## src/rtl/avr_pkg.sv

```systemverilog
// Shared definitions for the AVR fetch path: NOP encoding, default PC width
// and the program-counter source select used when forming the ROM address.
package avr_pkg;

    localparam int          PC_W_DEF = 16;
    localparam logic [15:0] NOP      = 16'h0000;

    typedef enum logic {
        PC_SRC_SEQ      = 1'b0,
        PC_SRC_REDIRECT = 1'b1
    } pc_src_e;

    // Occupancy counters need one extra bit so that "full" is representable.
    function automatic int level_width(input int depth);
        return $clog2(depth) + 1;
    endfunction

endpackage

```

## src/rtl/avr_sync_fifo.sv

```systemverilog
// Power-of-two synchronous FIFO with flush; flush wins over push and pop.
// The head entry is read combinationally so it is visible the cycle after it is written.
module avr_sync_fifo #(
    parameter int WIDTH = 32,
    parameter int DEPTH = 4
) (
    input  logic                     clk,
    input  logic                     rst,
    input  logic                     flush,
    input  logic                     push,
    input  logic [WIDTH-1:0]         push_data,
    input  logic                     pop,
    output logic [$clog2(DEPTH):0]   count,
    output logic [WIDTH-1:0]         head
);
    localparam int AW = $clog2(DEPTH);
    localparam int CW = AW + 1;

    logic [WIDTH-1:0] mem [DEPTH];
    logic [AW-1:0]    wr_q, wr_d, rd_q, rd_d;
    logic [CW-1:0]    count_q, count_d;
    logic             push_ok, pop_ok;

    always_comb begin
        push_ok = push;
        pop_ok  = pop && (count_q != '0);
        wr_d    = wr_q;
        rd_d    = rd_q;
        count_d = count_q;
        if (flush) begin
            push_ok = 1'b0;
            pop_ok  = 1'b0;
            wr_d    = '0;
            rd_d    = '0;
            count_d = '0;
        end else begin
            if (push_ok) wr_d = wr_q + AW'(1);
            if (pop_ok)  rd_d = rd_q + AW'(1);
            if (push_ok && !pop_ok)
                count_d = count_q + CW'(1);
            else if (!push_ok && pop_ok)
                count_d = count_q - CW'(1);
        end
    end

    always_ff @(posedge clk or posedge rst) begin
        if (rst) begin
            wr_q    <= '0;
            rd_q    <= '0;
            count_q <= '0;
        end else begin
            wr_q    <= wr_d;
            rd_q    <= rd_d;
            count_q <= count_d;
        end
    end

    // Storage carries no reset; stale contents are masked by the count downstream.
    always_ff @(posedge clk) begin
        if (push_ok)
            mem[wr_q] <= push_data;
    end

    assign count = count_q;
    assign head  = mem[rd_q];

endmodule

```

## src/rtl/avr_prefetch.sv

```systemverilog
// Instruction prefetch: sequential ROM reads tagged with their PC, buffered in a
// small FIFO and handed to the decoder; a redirect flushes and refetches at once.
module avr_prefetch
    import avr_pkg::*;
#(
    parameter int             DEPTH    = 4,
    parameter int             PC_W     = PC_W_DEF,
    parameter logic [PC_W-1:0] RESET_PC = '0
) (
    input  logic                     CLK,
    input  logic                     RST,
    input  logic                     redirect,
    input  logic [PC_W-1:0]          redirect_pc,
    output logic                     prog_req,
    output logic [PC_W-1:0]          prog_addr,
    input  logic [15:0]              prog_data,
    output logic [15:0]              instr,
    output logic [PC_W-1:0]          instr_pc,
    output logic                     instr_valid,
    input  logic                     instr_ready,
    output logic [$clog2(DEPTH):0]   level
);
    localparam int LW = level_width(DEPTH);

    logic [PC_W-1:0]    fetch_pc_q, fetch_pc_d;
    logic [PC_W-1:0]    inflight_pc_q, inflight_pc_d;
    logic               inflight_q, inflight_d;
    pc_src_e            pc_src;
    logic               issue;
    logic [LW:0]        occupancy;
    logic [LW-1:0]      count;
    logic [PC_W+15:0]   head;

    always_comb begin
        pc_src    = (redirect && !RST) ? PC_SRC_REDIRECT : PC_SRC_SEQ;
        // Counts the outstanding request but not a same-cycle pop: conservative by design.
        occupancy = {1'b0, count} + {{LW{1'b0}}, inflight_q};
        issue     = !RST && ((pc_src == PC_SRC_REDIRECT) || (occupancy < (LW+1)'(DEPTH)));
        prog_addr = (pc_src == PC_SRC_REDIRECT) ? redirect_pc : fetch_pc_q;
        prog_req  = issue;

        fetch_pc_d    = fetch_pc_q;
        inflight_pc_d = inflight_pc_q;
        inflight_d    = issue;
        if (issue) begin
            fetch_pc_d    = prog_addr + PC_W'(1);
            inflight_pc_d = prog_addr;
        end
    end

    always_ff @(posedge CLK or posedge RST) begin
        if (RST) begin
            fetch_pc_q    <= RESET_PC;
            inflight_pc_q <= RESET_PC;
            inflight_q    <= 1'b0;
        end else begin
            fetch_pc_q    <= fetch_pc_d;
            inflight_pc_q <= inflight_pc_d;
            inflight_q    <= inflight_d;
        end
    end

    avr_sync_fifo #(
        .WIDTH (PC_W + 16),
        .DEPTH (DEPTH)
    ) u_fifo (
        .clk       (CLK),
        .rst       (RST),
        .flush     (redirect),
        .push      (inflight_q && !redirect),
        .push_data ({inflight_pc_q, prog_data}),
        .pop       (instr_ready && !redirect),
        .count     (count),
        .head      (head)
    );

    always_comb begin
        instr_valid = (count != '0);
        instr       = instr_valid ? head[15:0] : NOP;
        instr_pc    = instr_valid ? head[PC_W+15:16] : '0;
        level       = count;
    end

endmodule
```

## config.mk

```make
export PLATFORM = ihp-sg13g2
export DESIGN_NAME = avr_prefetch
export DESIGN_NICKNAME = d
export VERILOG_FILES = /design/src/rtl/avr_pkg.sv /design/src/rtl/avr_sync_fifo.sv /design/src/rtl/avr_prefetch.sv
export SDC_FILE = /design/constraint.sdc
export NUM_CORES = 1
export LEC_CHECK = 0
export ABC_AREA = 1
export CAP_MARGIN = 25
export CORE_ASPECT_RATIO = 1.75
export CORE_MARGIN = 20
export CORE_UTILIZATION = 59
export DETAILED_ROUTE_END_ITERATION = 7
export DONT_BUFFER_PORTS = 1
export PLACE_DENSITY = 0.78
export SLEW_MARGIN = 20
export SYNTH_ARGS = -nofsm -noshare
export SYNTH_HDL_FRONTEND = slang
export SYNTH_SLANG_ARGS = --single-unit
```

## constraint.sdc

```tcl
create_clock -name CLK -period 2.2 [get_ports CLK]
set_clock_uncertainty 0.2 [all_clocks]
set_input_delay 0.22 -clock CLK [delete_from_list [all_inputs] [get_ports CLK]]
set_output_delay 0.22 -clock CLK [all_outputs]
set_load 0.005 [all_outputs]
```

==> results.yml <==
status:
  status: "finished with violations"
  violations: "fanout limit"
power_and_ir_drop:
  p_sw_mw: 2.93
  leakage_nw: 509
  combPwrFrac_pct: 21.0
  swShare_pct: 24.4
  intPower_mw: 9.06
  p_per_area_mw_per_mm2: 661
  clock_power_share_pct: 26.4
  vdd_ir_drop_max_mv: 10.7
  seq_power_share_pct: 52.6
placement:
  hpwl_um: 19400
  place_area_sq_mm: 0.0159
  gp_congestion: 0.535
  portBuffers: 0
  place_ws_ns: 0.00753
critical_path:
  cp-start-kind: "primary input"
  worstSetupPathType: "in -> reg"
  required_ns: 2.25
  rr_worst_depth: 9
  cp_max_fo: 5
  r2r_start: "inflight_q"
  ff2ff_setup_slack_ns: 0.19
  cp-end-kind: "register"
  arrival_ns: 2.10
  crit_start: "redirect"
  reg2reg_to: "u_fifo.mem[2][6]"
  crit_path_end: "fetch_pc_q[14]"
timing:
  rsz0062_at_grt: "no"
  fmax_mhz: 489
  post-route-min-period_ns: 2.04
  tightest_slew_ns: 0.300
  fin_crit_sh_pct: 92.9
  setup_viol: 0
  drv_slew: 0
  fin_ws_ns: 0.156
  whs_ns: 0.0218
  hold_viol_final: 0
  drv_fanout: 1
  slew_headroom_pct: 88.0
  setup-tns-final_ns: 0
global_route:
  grt_pass1_wl_um: 43300
  overflow: 0
  antenna_found_initial: 0
  track_usage_pct: 9.34
  grt_max_degree: 17
  grt_pass1_vias: 6839
detailed_routing:
  drtAntennaViolNets: 0
  routedWlPerCell_um: 22.1
  drt_first_pass_iters: 4
  via_count: 6851
  drt_iter0_drc: 328
  post-route-drc-count: 0
  wirelength_um: 26800
  viasPerCell: 5.63
floorplan:
  start_util_pct: 60.4
  core_sq_mm: 0.0243
  dieArea_sq_mm: 0.0396
  rows: 54
  nWellTaps: 0
  die_h_um: 249
  die_w_um: 159
  top_level_ports: 89
final_layout:
  multi_input_area_sq_mm: 0.00533
  layout_commonest_cell: "o21ai_1"
  drive_gt1_share_pct: 6.00
  seqCellArea_sq_mm: 0.00823
  layout_common_cells: "o21ai_1 (202), dfrbpq_1 (168), nand2_1 (163)"
  postLayoutCoreUtil_pct: 74.6
  fillers: 1078
  area_delta_synth_final_pct: 23.5
  postLayoutCellArea_sq_mm: 0.0181
  nNetsFinal: 1246
  antenna_cells: 0
synthesis:
  synth_cells: 946
  synth_area_per_cell_sq_um: 15.5
  synth_area_leader_cell: "dfrbpq_1"
  yosys_warnings: 1
  ys_ff_latch: 168
  yosysUniqueCellTypes: 26
  synth_top_area_share_pct: 56.1
  synth.area.top_cells: "dfrbpq_1 (56%), o21ai_1 (12%), nand2_1 (8.1%)"
  syn-cell-area_sq_mm: 0.0147
  seq_area_frac_synth_pct: 56.1
cts:
  clk_latency_ns: 0.37
  root_buffer: "buf_8"
  htree_levels: 5
  cts_buffer_depth: 3
  cts_tree: "done"
  path_clk_slew_ns: 0.03
  cts.sinks: 168
  numCtsBuffers: 49
min_path:
  holdPathStages: 3
  hold_path.class: "in -> reg"
  min_from: "redirect_pc[7]"
job:
  maxCapViolations: 0
## power groups by stage
stage	clock network (mW)	logic (mW)	registers [mW]
6_report	3.16	2.52	6.31
4_1_cts	3.18	2.52	6.31
3_3_place_gp	0	2.34	6.32
2_1_floorplan	0	1.80	6.20
5_1_grt	3.30	2.87	6.40
3_5_place_dp	0	2.42	6.34
## what timing repair did
action / in CTS / in global routing
hold endpoints to repair: 102 / 0
hold buffers: 41 / 0
endpoints found under the setup margin: 0 / 10
setup buffers: 0 / 3
resized for setup: 0 / 3
## metrics by stage
stage          power (mW)  cells
3_3_place_gp         8.66   1115
5_1_grt              12.6   1216
4_1_cts              12.0   1213
6_report             12.0   1216
2_1_floorplan        8.00   1073
3_5_place_dp         8.75   1115
## worst max-delay path: stages
cell	delay, ns
dlygate4sd3_1	0.39
nand3_1	0.13
nand2_2	0.09
nand2_2	0.09
nor3_2	0.13
nand4_1	0.14
buf_2	0.11
nor3_2	0.14
nand3_1	0.12
buf_4	0.10
nor3_2	0.16
nand2_2	0.08
nand2_1	0.05
nand3_1	0.09
nand2_1	0.04
## cell families (layout without fill, tap and decap cells)
family | count (synthesis) | in the layout | synth area share [%]
AOI/OAI and AO/OA | 281 | 281 | 17.4
muxes | 2 | 2 | 0.247
other | 1 | 128 | 0.0494
buffers and inverters | 167 | 310 | 7.61
and+or+nand+nor | 319 | 319 | 17.8
DFF | 168 | 168 | 56.1
xor gates and xnor gates | 8 | 8 | 0.791
## how the worst min path moves through the flow
stage,endpoint
global route,fetch_pc_q[1]
finish,inflight_pc_q[7]
CTS,inflight_pc_q[7]
detailed placement,u_fifo.mem[0][26]
global placement,u_fifo.mem[0][1]
floorplan,u_fifo.rd_q[1]
## cells in the mapped netlist
cell,n
o21ai_1,202
dfrbpq_1,168
nand2_1,163
inv_1,99
a21oi_1,78
nand2b_1,70
buf_1,61
nand3_1,51
nor2_1,17
xnor2_1,8
nand2_2,6
buf_8,3
nand3b_1,3
nor3_2,3
mux2_1,2
nor2b_1,2
a21o_1,1
and2_1,1
buf_2,1
buf_4,1
inv_16,1
inv_2,1
nand2b_2,1
nand4_1,1
nor3_1,1
tiehi,1
## per-layer routing
layer	track usage [%]	wire (um)	vias to the layer above
Metal5	0	0	-
Metal4	0.0462	903	0
Metal3	12.9	10700	152
Metal2	26.1	15200	3076
Metal1	-	-	3623
## state kept, by name (all words and copies together), names as in the netlist
signal         flops
fetch_pc_q        16
inflight_pc_q     16
inflight_q         1
u_fifo.count       3
u_fifo.mem       128
u_fifo.rd_q        2
u_fifo.wr_q        2
## cell type report
| cell class | count | share of cell area [%] |
|---|---|---|
| Multi-Input combinational cell | 610 | 29.4 |
| Inverter | 101 | 3.20 |
| Clock inverter | 8 | 0.240 |
| Sequential cell | 168 | 45.4 |
| Timing Repair Buffer | 152 | 8.35 |
| Clock buffer | 49 | 8.30 |
| Tie cell | 128 | 5.12 |
Power figures use the tool's default switching activity.
